`config.mk`:
```
export PLATFORM = asap7
export DESIGN_NAME = btn_conditioner
export DESIGN_NICKNAME = d
export VERILOG_FILES = /design/src/rtl/pong_pkg.sv /design/src/rtl/debounce_bit.sv /design/src/rtl/btn_conditioner.sv
export SDC_FILE = /design/constraint.sdc
export NUM_CORES = 1
export LEC_CHECK = 0
export ABC_AREA = 0
export BUFFER_PORTS_ARGS = -buffer_cell BUFx3_ASAP7_75t_R
export CORE_MARGIN = 1.2
export CORE_UTILIZATION = 50
export CORNER = WC
export DETAILED_ROUTE_END_ITERATION = 16
export PLACE_DENSITY = 0.68
export SLEW_MARGIN = 5
export SYNTH_ARGS = -nofsm -noshare
export SYNTH_HDL_FRONTEND = slang
export SYNTH_SLANG_ARGS = --single-unit
```
`constraint.sdc`:
```
# times in ps, capacitances in fF
create_clock -name clk -period 1175 [get_ports clk]
set_input_delay 235 -clock clk [delete_from_list [all_inputs] [get_ports clk]]
set_output_delay 235 -clock clk [all_outputs]
set_load 1 [all_outputs]
```
`src/rtl/pong_pkg.sv`:
```
// Shared pong constants: push-button bit order and count.
// The game top and the input conditioner both index buttons with these.
package pong_pkg;

    localparam int N_BTN = 5;

    localparam int BTN_U = 0;
    localparam int BTN_D = 1;
    localparam int BTN_L = 2;
    localparam int BTN_R = 3;
    localparam int BTN_C = 4;

    // 10 ms at 100 MHz
    localparam int DEBOUNCE_DEFAULT = 1000000;

    typedef logic [N_BTN-1:0] btn_vec_t;

endpackage

```
`src/rtl/debounce_bit.sv`:
```
// One push-button: two-flop synchroniser, debounce counter, stable level,
// press/release pulses and a press flag held until the next frame tick.
module debounce_bit
    import pong_pkg::*;
#(
    parameter int DEBOUNCE_CYCLES = DEBOUNCE_DEFAULT,
    parameter int CNT_W           = $clog2(DEBOUNCE_CYCLES)
) (
    input  logic clk,
    input  logic reset,
    input  logic raw,
    input  logic frame_tick,
    output logic level,
    output logic press,
    output logic unpress,
    output logic press_frame
);

    localparam logic [CNT_W-1:0] CNT_MAX = CNT_W'(DEBOUNCE_CYCLES - 1);

    logic             sync1;
    logic             sync2;
    logic [CNT_W-1:0] cnt;
    logic             differ;
    logic             flip;
    logic             rise;

    assign differ = (sync2 != level);
    assign flip   = differ && (cnt == CNT_MAX);
    assign rise   = flip && sync2;

    always_ff @(posedge clk or negedge reset) begin
        if (!reset) begin
            sync1 <= 1'b0;
            sync2 <= 1'b0;
        end else begin
            sync1 <= raw;
            sync2 <= sync1;
        end
    end

    // Any bounce back to the stable level restarts the count
    always_ff @(posedge clk or negedge reset) begin
        if (!reset) begin
            cnt   <= '0;
            level <= 1'b0;
        end else if (!differ) begin
            cnt <= '0;
        end else if (flip) begin
            cnt   <= '0;
            level <= sync2;
        end else begin
            cnt <= cnt + CNT_W'(1);
        end
    end

    always_ff @(posedge clk or negedge reset) begin
        if (!reset) begin
            press   <= 1'b0;
            unpress <= 1'b0;
        end else begin
            press   <= rise;
            unpress <= flip && !sync2;
        end
    end

    // A press landing on a frame tick survives into the next frame
    always_ff @(posedge clk or negedge reset) begin
        if (!reset) begin
            press_frame <= 1'b0;
        end else if (rise) begin
            press_frame <= 1'b1;
        end else if (frame_tick) begin
            press_frame <= 1'b0;
        end
    end

endmodule

```
`src/rtl/btn_conditioner.sv`:
```
// Conditions the raw Basys3 push-buttons into clean levels, edge pulses
// and frame-latched press flags for the pong game top.
module btn_conditioner
    import pong_pkg::*;
#(
    parameter int N_BTN           = pong_pkg::N_BTN,
    parameter int DEBOUNCE_CYCLES = DEBOUNCE_DEFAULT,
    parameter int CNT_W           = $clog2(DEBOUNCE_CYCLES)
) (
    input  logic             clk,
    input  logic             reset,
    input  logic [N_BTN-1:0] btn_raw,
    input  logic             frame_tick,
    output logic [N_BTN-1:0] btn_level,
    output logic [N_BTN-1:0] btn_press,
    output logic [N_BTN-1:0] btn_release,
    output logic [N_BTN-1:0] btn_press_frame
);

    for (genvar i = 0; i < N_BTN; i++) begin : g_btn
        debounce_bit #(
            .DEBOUNCE_CYCLES(DEBOUNCE_CYCLES),
            .CNT_W          (CNT_W)
        ) u_bit (
            .clk        (clk),
            .reset      (reset),
            .raw        (btn_raw[i]),
            .frame_tick (frame_tick),
            .level      (btn_level[i]),
            .press      (btn_press[i]),
            .unpress    (btn_release[i]),
            .press_frame(btn_press_frame[i])
        );
    end

endmodule

```
==> results.md, run 1 <==
Power and ir drop:
- The share of power burned in combinational logic is 0.056.
- The maximum vdd drop is 0.739 mV.
- Summed over all cells, the static leakage comes to 1.02 uW.
- The share of total power dissipated in the clock network is 0.596.
- For this design the total switching power over the nets is 48.2 uW.
- Of the total power, registers draw 0.348.
- The internal power consumption is 130 uW.
- Power spread over the standard cell area amounts to 1750 nW/um^2.
- Of the total power, the share spent switching nets is 0.268.

Route:
- The first detailed-routing pass took 4 iterations.
- After detailed routing, the M3 layer carries 721 um of wire.
- The number of design-rule violations left by the first detailed-router iteration is 119.
- The total M4 wirelength after detailed routing is 93 um.
- Summed over all layers, the routed wires come to 1380 um.
- Once detail routing completed, the nets flagged for antenna violations numbered 0.
- After detailed routing, the average wire length per cell comes to 1.70 um.
- The final route contains 5400 vias.
- For this run, design rule violations remaining after detail routing come to 0.
- In the routed layout, each cell is associated on average with a via count of 6.63.
- For this block, wires on M2 add up to 543 um.

CTS:
- The clock root buffer master is BUFx4.
- The TritonCTS clock tree is built.
- Post-CTS repair changed the size of 0 cells.
- The clock latency reported for the late side of the worst-skew pair is 122 ps.
- Post-CTS timing repair inserted 0 buffers for setup.
- Clock-pin slew was measured on the worst setup and hold paths at 22 ps.
- The number of H-tree branching levels is 4.
- Clock tree synthesis inserted a total of 17 buffers.
- The maximum number of buffers from clock root to sink is 2.
- For this design, the sink count on the clock tree is 130.
- For this design, the CTS-stage hold fixing added 0 buffers.

Yosys:
- The dominant register cell in the synthesized netlist is DFFASRHQNx1.
- Counting flops and latches in the post-synthesis netlist gives 130.
- The number of instances in the synthesized netlist is 564.
- The number of warnings issued by yosys is 1.
- The top cell type by total area after synthesis is DFFASRHQNx1.
- The cell area after synthesis is 89.3 um^2.
- By area the synthesized netlist is led by DFFASRHQNx1 (55%), AND3x1 (7.2%), NAND2x1 (5.3%), OR3x1 (3.6%), XOR2x2 (3.6%).
- In the synthesized netlist the async set-or-reset flop fraction comes to 1.00.
- The sequential fraction of the synthesis area is 0.552.
- The synthesized area divided by synthesized cell count is between 0.15 and 0.2 um^2.
- Of the post-synthesis cell area, the dominant cell type holds 0.552.
- After synthesis, the netlist uses 25 different library cells.

Placed design:
- Timing analysis after detailed placement gives a worst setup slack of 628 ps.
- Buffers placed on the I/O ports in this run total 27.
- The HPWL reported at the end of detailed placement is about 960 um.
- The congestion estimate from routability-driven global placement came to 0.533.
- The number of cells after detailed placement is 782.

Finish:
- Of the cells placed in the final design, the portion with a size suffix greater than 1 is 0.192.
- The net total in the final layout is 713.
- The number of standard cells in the layout, taps in and fillers out is 814.
- The area added between synthesis and finish is 15.2%.
- The count of inserted antenna diode cells is 0.
- Measured on the finished design, the core utilization comes to 0.598.

Floorplan:
- The chip height is 15.8 um.
- The x dimension of the die is 15.8 um.
- The core region is 172 um^2.
- For this configuration, the core starts out at a cell density of 0.519.
- The number of ports placed on the die boundary is 28.
- The floorplan has 48 rows.
- The full die area is about 250 um^2.

GRT:
- The number of global-route vias before repair was 5120.
- The total global routing track utilization is 0.0725.
- The final global-route overflow total is 0.
- Entering global routing, the biggest net connects 86 pins.
- The global-route wire length before repair is 2380 um.

Worst hold path:
- The startpoint of the worst hold path is g_btn[3].u_bit.sync1.
- In this run the worst hold path is classified as register to register.
- The worst hold path terminates at g_btn[3].u_bit.sync2.
- The hold path depth is 1.

Setup path:
- The kind of start point of the critical path is a register.
- The worst path arrival time is 637 ps.
- The worst register-to-register path ends at g_btn[4].u_bit.cnt[18].
- The biggest fanout along the worst timing path is 9.
- The minimum setup slack among reg-to-reg paths is 624 ps.
- Data on the critical path is required at its endpoint by 1261 ps.
- Counting cells, the worst reg-to-reg path comes to 5.
- The endpoint kind of the worst setup timing path is a register.
- The startpoint of the worst register-to-register path is g_btn[4].u_bit.cnt[0].
- The start-to-end type of the worst setup path is register to register.

Timing:
- The maximum clock frequency is around 1.8 GHz.
- Once routing completed, OpenROAD measured the worst setup slack at 624 ps.
- The final setup skew is 8.37 ps.
- The post-route worst hold slack is 66.4 ps.
- The final period demand of the worst path is 551 ps.
- Setup violations remaining at the end of the flow were counted as 0.
- Setup repair after global routing left no endpoint under its margin.
- The number of pins exceeding their max-slew limit in the final report is 0.
- The final hold violation count is 0.
- Of the available clock period, the critical path in the final layout requires 0.469.
- At the pin with the least slew margin, the transition time is 244 ps.
- The worst slew margin relative to its limit is 0.238.
- The setup total negative slack is 0 ps.

Run status:
- The run finished with clean final reports.

Flow run:
- The total of max-cap violations is 0.
==> flip-flops by register name, indices dropped and copies added, names as in the netlist <==
register,count
g_btn.u_bit.sync2,5
g_btn.u_bit.press,5
g_btn.u_bit.unpress,5
g_btn.u_bit.sync1,5
g_btn.u_bit.level,5
g_btn.u_bit.cnt,100
g_btn.u_bit.press_frame,5
==> cells by family (layout without fill, tap and decap cells) <==
family / count (synthesis) / in the layout / synth area share
AND/OR/NAND/NOR: 286 / 286 / 0.293
buffers and inverters: 81 / 106 / 0.0521
AO/OA/AOI/OAI: 34 / 34 / 0.0447
other: 1 / 130 / 0.000490
XOR/XNOR: 32 / 32 / 0.0578
flip-flops: 130 / 130 / 0.552
==> layer usage <==
metal | global-route usage | vias up | share of wire
M1 | - | 2050 | -
M2 | 0.167 | 3106 | 0.39
M3 | 0.147 | 218 | 0.52
M4 | 0.0213 | 26 | 0.067
M5 | 0.0192 | 0 | 0.019
M6 | 0 | 0 | 0
M7 | 0 | - | 0
==> critical path, cell delays in order, from the launching register on <==
cell         delay [ps]
DFFASRHQNx1         115
OR5x1               111
OR5x1               122
OR5x1                92
NAND2x1              22
AND4x2               52
==> how the worst max path moves through the flow <==
stage,from,endpoint,slack (ps),cells past startpoint
after global placement,g_btn[4].u_bit.cnt[0],g_btn[4].u_bit.cnt[18],638,5
after floorplan,g_btn[4].u_bit.cnt[0],g_btn[4].u_bit.cnt[18],653,7
after global routing,g_btn[4].u_bit.cnt[0],g_btn[4].u_bit.cnt[18],613,5
after detailed placement,g_btn[4].u_bit.cnt[0],g_btn[4].u_bit.cnt[18],628,5
after CTS,g_btn[4].u_bit.cnt[0],g_btn[4].u_bit.cnt[18],624,5
final,g_btn[4].u_bit.cnt[0],g_btn[4].u_bit.cnt[18],624,5
==> layout make-up <==
type	instances	area [um^2]
multi-input combinational	352	35.4
tie	130	5.69
timing repair buffer	28	2.48
inverter	46	2.01
fill	916	69.2
tap	96	2.80
clock inverter	6	0.481
sequential	130	49.3
clock buffer	26	4.83
==> metrics by stage <==
step | instance area (um^2) | power (uW)
floorplan | 95.0 | 70.8
global placement | 97.6 | 73.7
detailed placement | 97.6 | 73.9
CTS | 103 | 181
global route | 103 | 185
finish | 103 | 180
==> placed cells by master, fill, tap and decap left out, types with 18 or more instances in the layout <==
cell	instances
XOR2x2	20
BUFx3	27
NAND2x1	54
TIEHIx1	130
INVx1	46
AND2x2	29
OAI21x1	23
DFFASRHQNx1	130
AND3x1	74
BUFx10	19
OR3x1	37
OR4x1	23
OR2x2	18
==> synth_stat cells, types with 3 or more instances <==
cell and n:
XOR2x2 20, NAND2x1 54, OR5x1 12, INVx1 46
AND5x1 7, AND2x2 29, OR3x1 37, OAI21x1 23
BUFx2 33, AND3x1 74, AOI21x1 6, OR4x1 23
OAI22x1 3, XNOR2x2 10, OR2x2 18, AND4x1 13
DFFASRHQNx1 130, NOR2x1 17
==> power groups by stage <==
stage | logic (uW) | clock network [uW] | registers [uW]
6_report | 10.1 | 107 | 62.5
5_1_grt | 10.8 | 112 | 62.6
4_1_cts | 10.0 | 108 | 62.6
3_5_place_dp | 10.0 | 0 | 63.9
3_3_place_gp | 9.90 | 0 | 63.8
2_1_floorplan | 7.20 | 0 | 63.6
Power figures use the tool's default switching activity.
==> inputs of run 2 (changes only) <==
--- a/config.mk
+++ b/config.mk
@@ -5,7 +5,7 @@
 export SDC_FILE = /design/constraint.sdc
 export NUM_CORES = 1
 export LEC_CHECK = 0
-export ABC_AREA = 0
+export ABC_AREA = 1
 export BUFFER_PORTS_ARGS = -buffer_cell BUFx3_ASAP7_75t_R
 export CORE_MARGIN = 1.2
 export CORE_UTILIZATION = 50
==> constraint.sdc (replaced) <==
# times in ps, capacitances in fF
create_clock -name clk -period 575 [get_ports clk]
set_input_delay 115 -clock clk [delete_from_list [all_inputs] [get_ports clk]]
set_output_delay 115 -clock clk [all_outputs]
set_load 1 [all_outputs]
==> results.md, run 2 <==
Power and ir drop:
- The maximum vdd drop is around 1.3 mV.
- The leakage power is 1.18 uW.
- Power spread over the standard cell area amounts to 2810 nW/um^2.

CTS:
- In this run the number of H-tree levels came out at 4.
- The clock latency reported for the late side of the worst-skew pair is approximately 120 ps.
- The buffers inserted during post-CTS setup optimization is 0.
- The number of sinks driven by the clock tree is 130.
- After clock tree synthesis, the clock-pin slew on the worst setup and hold paths is 21 ps.
- TritonCTS built the clock tree.
- The maximum number of buffers from clock root to sink is 2.
- The clock root buffer master is BUFx4.
- The post-cts gate resize count is 0.
- Clock tree synthesis inserted a total of 17 buffers.

Timing:
- The number of pins exceeding their max-slew limit in the final report is 0.
- The total of endpoints with negative setup slack in the final report is 0.
- On the final layout, the worst hold slack is 13.0 ps.
- Clock skew on the completed layout was measured at between 8 and 9 ps.
- Setup repair after global routing left no endpoint under its margin.
- The final period demand of the worst path is 437 ps.
- The maximum clock frequency is 2.29 GHz.
- The worst slew margin relative to its limit is 0.191.
- The final hold violation count came to 0.
- The transition time at the pin with the least slew margin is 259 ps.
- The share of the cycle needed by the critical path after routing is 0.761.
- Adding up every negative setup slack in the final design gives 0 ps.

Floorplan:
- The initial utilization of the core area, before any placement, comes to 0.508.
- The full die area is 303 um^2.
- The area of the core is 222 um^2.
- The number of ports placed on the die boundary is 28.
- Row generation in the floorplan step produced 55 rows.
- The x dimension of the die is 17.4 um.
- From bottom edge to top edge, the die measures roughly 17 um.

Setup path:
- The cell with the biggest individual delay on the critical path is DFFASRHQNx1.
- In this run the critical register-to-register path is launched from g_btn[4].u_bit.sync2.
- The buffering stage count on the worst path with inverters included is 1.
- The kind of start point of the critical path is a register.
- The critical path is of the register to register type.
- The worst register-to-register path has a setup slack of 138 ps.
- The cell family contributing the most delay on the critical path is flip-flops.
- The delay of the slowest cell on the worst path is 107 ps.
- Data arrives at the worst endpoint at 522 ps.
- The required time of the critical path is 659 ps.
- The worst setup path is captured at a register.
- Traced cell by cell, the critical path runs through XOR2x2 -> INVx1 -> NOR2x1 -> NAND3x1 -> OAI21x1 -> AOI21x1.
- The worst register-to-register path has a depth of 6.
- The biggest fanout along the worst timing path is 11.
- The worst register-to-register path ends at g_btn[4].u_bit.cnt[16].

Yosys:
- In this run the mean area of a mapped cell was between 0.1 and 0.15 um^2.
- After technology mapping, the gate count stands at 815.
- The cell area after synthesis is approximately 110 um^2.
- Among all flip-flop cells after synthesis, the most frequent one is DFFASRHQNx1.
- The top cell type's share of synthesized area is 0.437.
- Yosys attributes the largest share of cell area to DFFASRHQNx1 (44%), NOR2x1 (9.1%), NAND2x1 (8.3%), NAND3x1 (6.3%), INVx1 (5.1%).
- Counting instances in the post-synthesis netlist gives the leading cell types as INVx1 (132), DFFASRHQNx1 (130), NOR2x1 (118), NAND2x1 (107), AND3x1 (59).
- The count of state elements after synthesis is 130.
- The most common cell in the synthesized netlist is INVx1.
- The count of distinct cell types in the synthesized netlist is 23.
- The share of the Yosys chip area taken by registers is 0.437.
- After synthesis, the share of flip-flops with an asynchronous set or reset is 1.00.
- The top cell type by total area after synthesis is DFFASRHQNx1.
- The number of warnings issued by yosys is 1.

Route:
- The routed via count divided by cell count is between 6 and 7.
- The count of nets left with antenna violations once routing finished came out at 0.
- Dividing the detail-routed wire length by the instance count gives 1.56 um.
- The first detailed-routing pass ran for 3 iterations.
- For this block, the routed nets add up to approximately 1700 um of wire.
- The detailed-route DRC error count is 0.
- The via total after detailed routing is 6734.
- The number of design-rule violations left by the first detailed-router iteration is 121.

Finish:
- The fraction of layout instances using a drive strength above 1 is 0.147.
- The most common library cell in the layout ignoring fill and taps is INVx1.
- 0 antenna diodes ended up in the layout.
- The top cell types in the final layout, fill and taps aside, are INVx1 (132), DFFASRHQNx1 (130), TIEHIx1 (130).
- Relative to the synthesized area, the layout overhead comes to 13.2%.
- The register with the most flip-flops in the layout has 100 of them.
- The net total in the final layout is 978.
- The largest register by flop count is g_btn.u_bit.cnt.

Placed design:
- The placer's final routability congestion estimate is 0.542.
- After legalization and detailed placement, the total HPWL measured 1260 um.
- During placement, the flow inserted port buffers numbering 27.

Run status:
- The flow ran to the end, and the final reports show no timing, DRC or antenna violations.

GRT:
- Entering global routing, the biggest net connects 70 pins.
- For this run the aggregate overflow at the end of global routing stands at 0.
- The global-route wire length before repair is approximately 2900 um.
- The number of global-route vias before repair is between 6000 and 7000.
- The total global routing track utilization is 0.0731.

Worst hold path:
- For hold timing, the worst endpoint is g_btn[0].u_bit.press_frame.
- The path category of the worst min-delay check is input port to register.
- In this run the most critical hold path is launched from frame_tick.
- The hold path depth is 2.

Flow run:
- Max-cap violations in this run came to 0.
[run 2: worst max path at each step]
| stage | from | to | slack (ps) | cells after the start |
|---|---|---|---|---|
| after floorplan | g_btn[1].u_bit.cnt[0] | g_btn[1].u_bit.cnt[12] | 186 | 6 |
| after global placement | g_btn[4].u_bit.sync2 | g_btn[4].u_bit.cnt[17] | 146 | 6 |
| after detailed placement | g_btn[4].u_bit.sync2 | g_btn[4].u_bit.cnt[17] | 143 | 6 |
| after CTS | g_btn[4].u_bit.sync2 | g_btn[4].u_bit.cnt[17] | 139 | 6 |
| after global routing | g_btn[4].u_bit.sync2 | g_btn[4].u_bit.cnt[16] | 116 | 6 |
| final | g_btn[4].u_bit.sync2 | g_btn[4].u_bit.cnt[16] | 138 | 6 |
[run 2: stage by stage]
step / util / cells / total power [uW] / worst slack [ps] / area [um^2]
after global placement: 0.551 / 1056 / 152 / 146 / 122
after global routing: 0.575 / 1092 / 372 / 116 / 128
final: 0.575 / 1092 / 359 / 138 / 128
after CTS: 0.575 / 1092 / 362 / 139 / 128
after detailed placement: 0.551 / 1056 / 152 / 143 / 122
after floorplan: - / 944 / 145 / 186 / 118
[run 2: area by class of cell]
cell class | count | area (um^2)
flip-flops and latches | 130 | 49.3
repair buffers | 34 | 3.05
fillers | 1244 | 94.4
clock buffers | 24 | 4.40
clock inverters | 7 | 0.554
tie cells | 130 | 5.69
inverters | 135 | 5.95
multi-input cells | 522 | 55.6
well taps | 110 | 3.21
[run 2: kinds of logic after synthesis]
| group | synth area share |
|---|---|
| buffers and inverters | 0.0702 |
| AOI/OAI and AO/OA | 0.0850 |
| DFF | 0.437 |
| other | 0.000388 |
| xor gates and xnor gates | 0.0313 |
| and+or+nand+nor | 0.376 |
[run 2: repair_timing]
item / in CTS / in global routing
endpoints found under the setup margin: 0 / 0
hold buffers: 5 / 0
hold endpoints to repair: 5 / 0
[run 2: routing by layer]
layer / routed length (um) / vias to the layer above / global-route usage
M7: 0 / - / 0
M6: 0 / 0 / 0
M5: 36 / 0 / 0.0215
M4: 75 / 37 / 0.0182
M3: 840 / 174 / 0.140
M2: 749 / 3808 / 0.179
M1: - / 2715 / -
[run 2: report_power, final]
group,leakage (uW),internal (uW),total (uW),switching [uW]
logic,0.837,5.30,22.7,16.6
clock network,0.0978,127,210,83.0
registers,0.244,123,127,3.01
[run 2: worst reg2reg max path, stage by stage, from the launching register on]
cell and delay, ps:
DFFASRHQNx1 107, XOR2x2 75, INVx1 56, NOR2x1 35
NAND3x1 30, OAI21x1 59, AOI21x1 36
==> inputs of run 3 (changes only) <==
--- a/config.mk
+++ b/config.mk
@@ -11,7 +11,7 @@
 export CORE_UTILIZATION = 50
 export CORNER = WC
 export DETAILED_ROUTE_END_ITERATION = 16
-export PLACE_DENSITY = 0.68
+export PLACE_DENSITY = 0.7
 export SLEW_MARGIN = 5
 export SYNTH_ARGS = -nofsm -noshare
 export SYNTH_HDL_FRONTEND = slang
==> constraint.sdc (replaced) <==
# times in ps, capacitances in fF
create_clock -name clk -period 390 [get_ports clk]
set_input_delay 78 -clock clk [delete_from_list [all_inputs] [get_ports clk]]
set_output_delay 78 -clock clk [all_outputs]
set_load 1 [all_outputs]
==> results.md, run 3 (same netlist as run 2, synthesis figures left out) <==
Worst hold path:
- The path category of the worst min-delay check is input port to async pin.

CTS:
- The number of sinks driven by the clock tree is 130.
- After clock tree synthesis, the clock-pin slew on the worst setup and hold paths is 22 ps.
- The root buffer cell chosen for the clock tree is BUFx4.
- TritonCTS built the clock tree.
- The H-tree generated during clock tree synthesis spans 4 levels.
- The number of CTS-inserted buffers is 17.
- The maximum number of buffers from clock root to sink is 2.
- The clock latency reported for the late side of the worst-skew pair is 124 ps.

Finish:
- The largest register by flop count is g_btn.u_bit.cnt.
- After the last flow step, the layout net total stands at around 1100.
- The flip-flop count of the largest register, all copies and words added is 100.
- The library cell used most frequently in the layout, excluding fill and tap cells, is INVx1.
- Fill cells in the final layout number 1193.
- In the layout the commonest cells are INVx1 (132), DFFASRHQNx1 (130), TIEHIx1 (130).
- The area added between synthesis and finish is 20.4%.
- Once layout is complete, the utilization of the core stands at 0.612.
- The count of inserted antenna diode cells is 0.
- The fraction of layout instances using a drive strength above 1 is 0.236.

GRT:
- The global-route wire length before repair is 3110 um.
- The maximum number of pins on one net before global-route repair is 56.
- The total global routing track utilization is 0.0773.
- The number of global-route vias before repair was 6856.
- Summed over all layers, the global routing overflow is 0.

Setup path:
- The terminus of the critical flop-to-flop path is g_btn[3].u_bit.cnt[14].
- The worst register-to-register path begins at g_btn[3].u_bit.level.
- STA classifies the critical path endpoint as a register.
- The required time of the critical path is between 400 and 500 ps.
- For flop-to-flop paths, the worst setup slack is 13 ps.
- The critical path starts at g_btn[3].u_bit.level.
- The start-to-end type of the worst setup path is register to register.
- The kind of start point of the critical path is a register.
- In this run the worst setup path terminates at g_btn[3].u_bit.cnt[14].
- The worst path arrival time is about 470 ps.
- Along the worst path, the maximum fanout reaches 5.
- For the worst flop-to-flop path, the logic depth is 6.

Power and ir drop:
- The leakage power is 1.34 uW.
- The maximum vdd drop is 2.13 mV.
- Dividing total power by cell area gives a power density of 3820 nW/um^2.

Placed design:
- The placer's final routability congestion estimate is 0.554.
- The count of port buffers added during placement is 27.
- Detailed placement finished with a half-perimeter wire length of roughly 1400 um.

Flow run:
- The tool flagged a number of max-cap violations equal to 0.

Floorplan:
- 28 I/O pins were placed.
- In this run the core area contains 55 standard-cell rows.
- The x dimension of the die is 17.4 um.
- The chip height is 17.4 um.
- The core region is 222 um^2.
- The full die area is a little over 300 um^2.
- For this configuration, the core starts out at a cell density of 0.508.

Timing:
- The final hold violation count is 0.
- Setup violations remaining at the end of the flow were counted as 0.
- The final setup skew is ~8.0 ps.
- The maximum clock frequency is 2.65 GHz.
- At the pin with the least slew margin, the transition time is between 150 and 200 ps.
- The setup total negative slack is 0 ps.
- The share of the cycle needed by the critical path after routing is 0.968.
- The number of pins exceeding their max-slew limit in the final report came to 0.
- Measured against its own limit, the worst slew margin works out to 0.464.
- The final period demand of the worst path is between 300 and 400 ps.

Route:
- Summing over every cut layer, the via total after detailed routing is 7328.
- The first TritonRoute pass finished after 4 iterations.
- The detailed-route DRC error count is 0.
- Dividing the detail-routed wire length by the instance count gives between 1.5 and 2 um.
- The count of nets left with antenna violations after detail routing is 0.
- The final layout contains routed wiring with a total length of 1810 um.
- After detailed routing, the number of vias per cell comes to approximately 6.
- After the first detailed-routing iteration, the DRC count stood at 129.

Run status:
- The run finished with clean final reports.
-- run 3: cell count changes in the layout (fill, tap and decap cells not counted), sizes merged --
cell	change
INV	+5
BUF	+103
-- run 3: layout make-up --
cell class,count,area [um^2],share of cell area
clock buffers,19,3.65,0.0268
clock inverters,12,1.02,0.00751
inverters,135,5.95,0.0438
multi-input cells,522,55.9,0.411
flip-flops and latches,130,49.3,0.363
well taps,110,3.21,0.0236
tie cells,130,5.69,0.0418
repair buffers,142,11.2,0.0825
-- run 3: metrics by stage --
step / hold slack [ps] / power (uW) / cells / setup slack [ps] / cell area, um^2
final: 1.88 / 519 / 1200 / 12.6 / 136
after global routing: 2.15 / 538 / 1200 / -2.84 / 136
after CTS: 0.596 / 522 / 1182 / 0.478 / 134
after detailed placement: 68.6 / 226 / 1138 / 4.76 / 128
after global placement: 67.4 / 226 / 1138 / 8.71 / 128
after floorplan: 49.8 / 213 / 944 / 0.922 / 118
-- run 3: layer usage --
layer	vias up	routed length [um]	track usage
M1	2931	-	-
M2	4114	770	0.188
M3	247	906	0.153
M4	36	103	0.0180
M5	0	29	0.0194
M6	0	0	0
M7	-	0	0
-- run 3: where the power goes --
group | internal (uW) | total, uW | switching, uW
sequential | 182 | 185 | 3.03
combinational | 12.8 | 41.5 | 27.7
clock | 163 | 293 | 129
total | 358 | 519 | 160
-- run 3: worst min-delay path by stage --
| stage | slack (ps) | startpoint | endpoint |
|---|---|---|---|
| floorplan | 50 | reset | g_btn[0].u_bit.cnt[0] |
| global placement | 67 | g_btn[2].u_bit.sync1 | g_btn[2].u_bit.sync2 |
| detailed placement | 69 | g_btn[2].u_bit.sync1 | g_btn[2].u_bit.sync2 |
| CTS | 0.6 | btn_raw[2] | g_btn[2].u_bit.sync1 |
| global route | 2 | reset | g_btn[4].u_bit.cnt[19] |
| finish | 2 | reset | g_btn[4].u_bit.cnt[11] |
-- run 3: worst max-delay path: stages, from the launching register on --
cell and delay, ps:
DFFASRHQNx1 106, XNOR2x2 67, NOR2x1 28, NAND3x1 48, OAI21x1 30, BUFx2 46
NOR2x1 19
-- run 3: repair_timing --
item / 4_1_cts / 5_1_grt
setup buffers: 0 / 13
resized for setup: 1 / 4
hold buffers: 13 / 5
setup endpoints to repair: 1 / 37
pin swaps: 0 / 5
endpoints found under the hold margin: 56 / 5
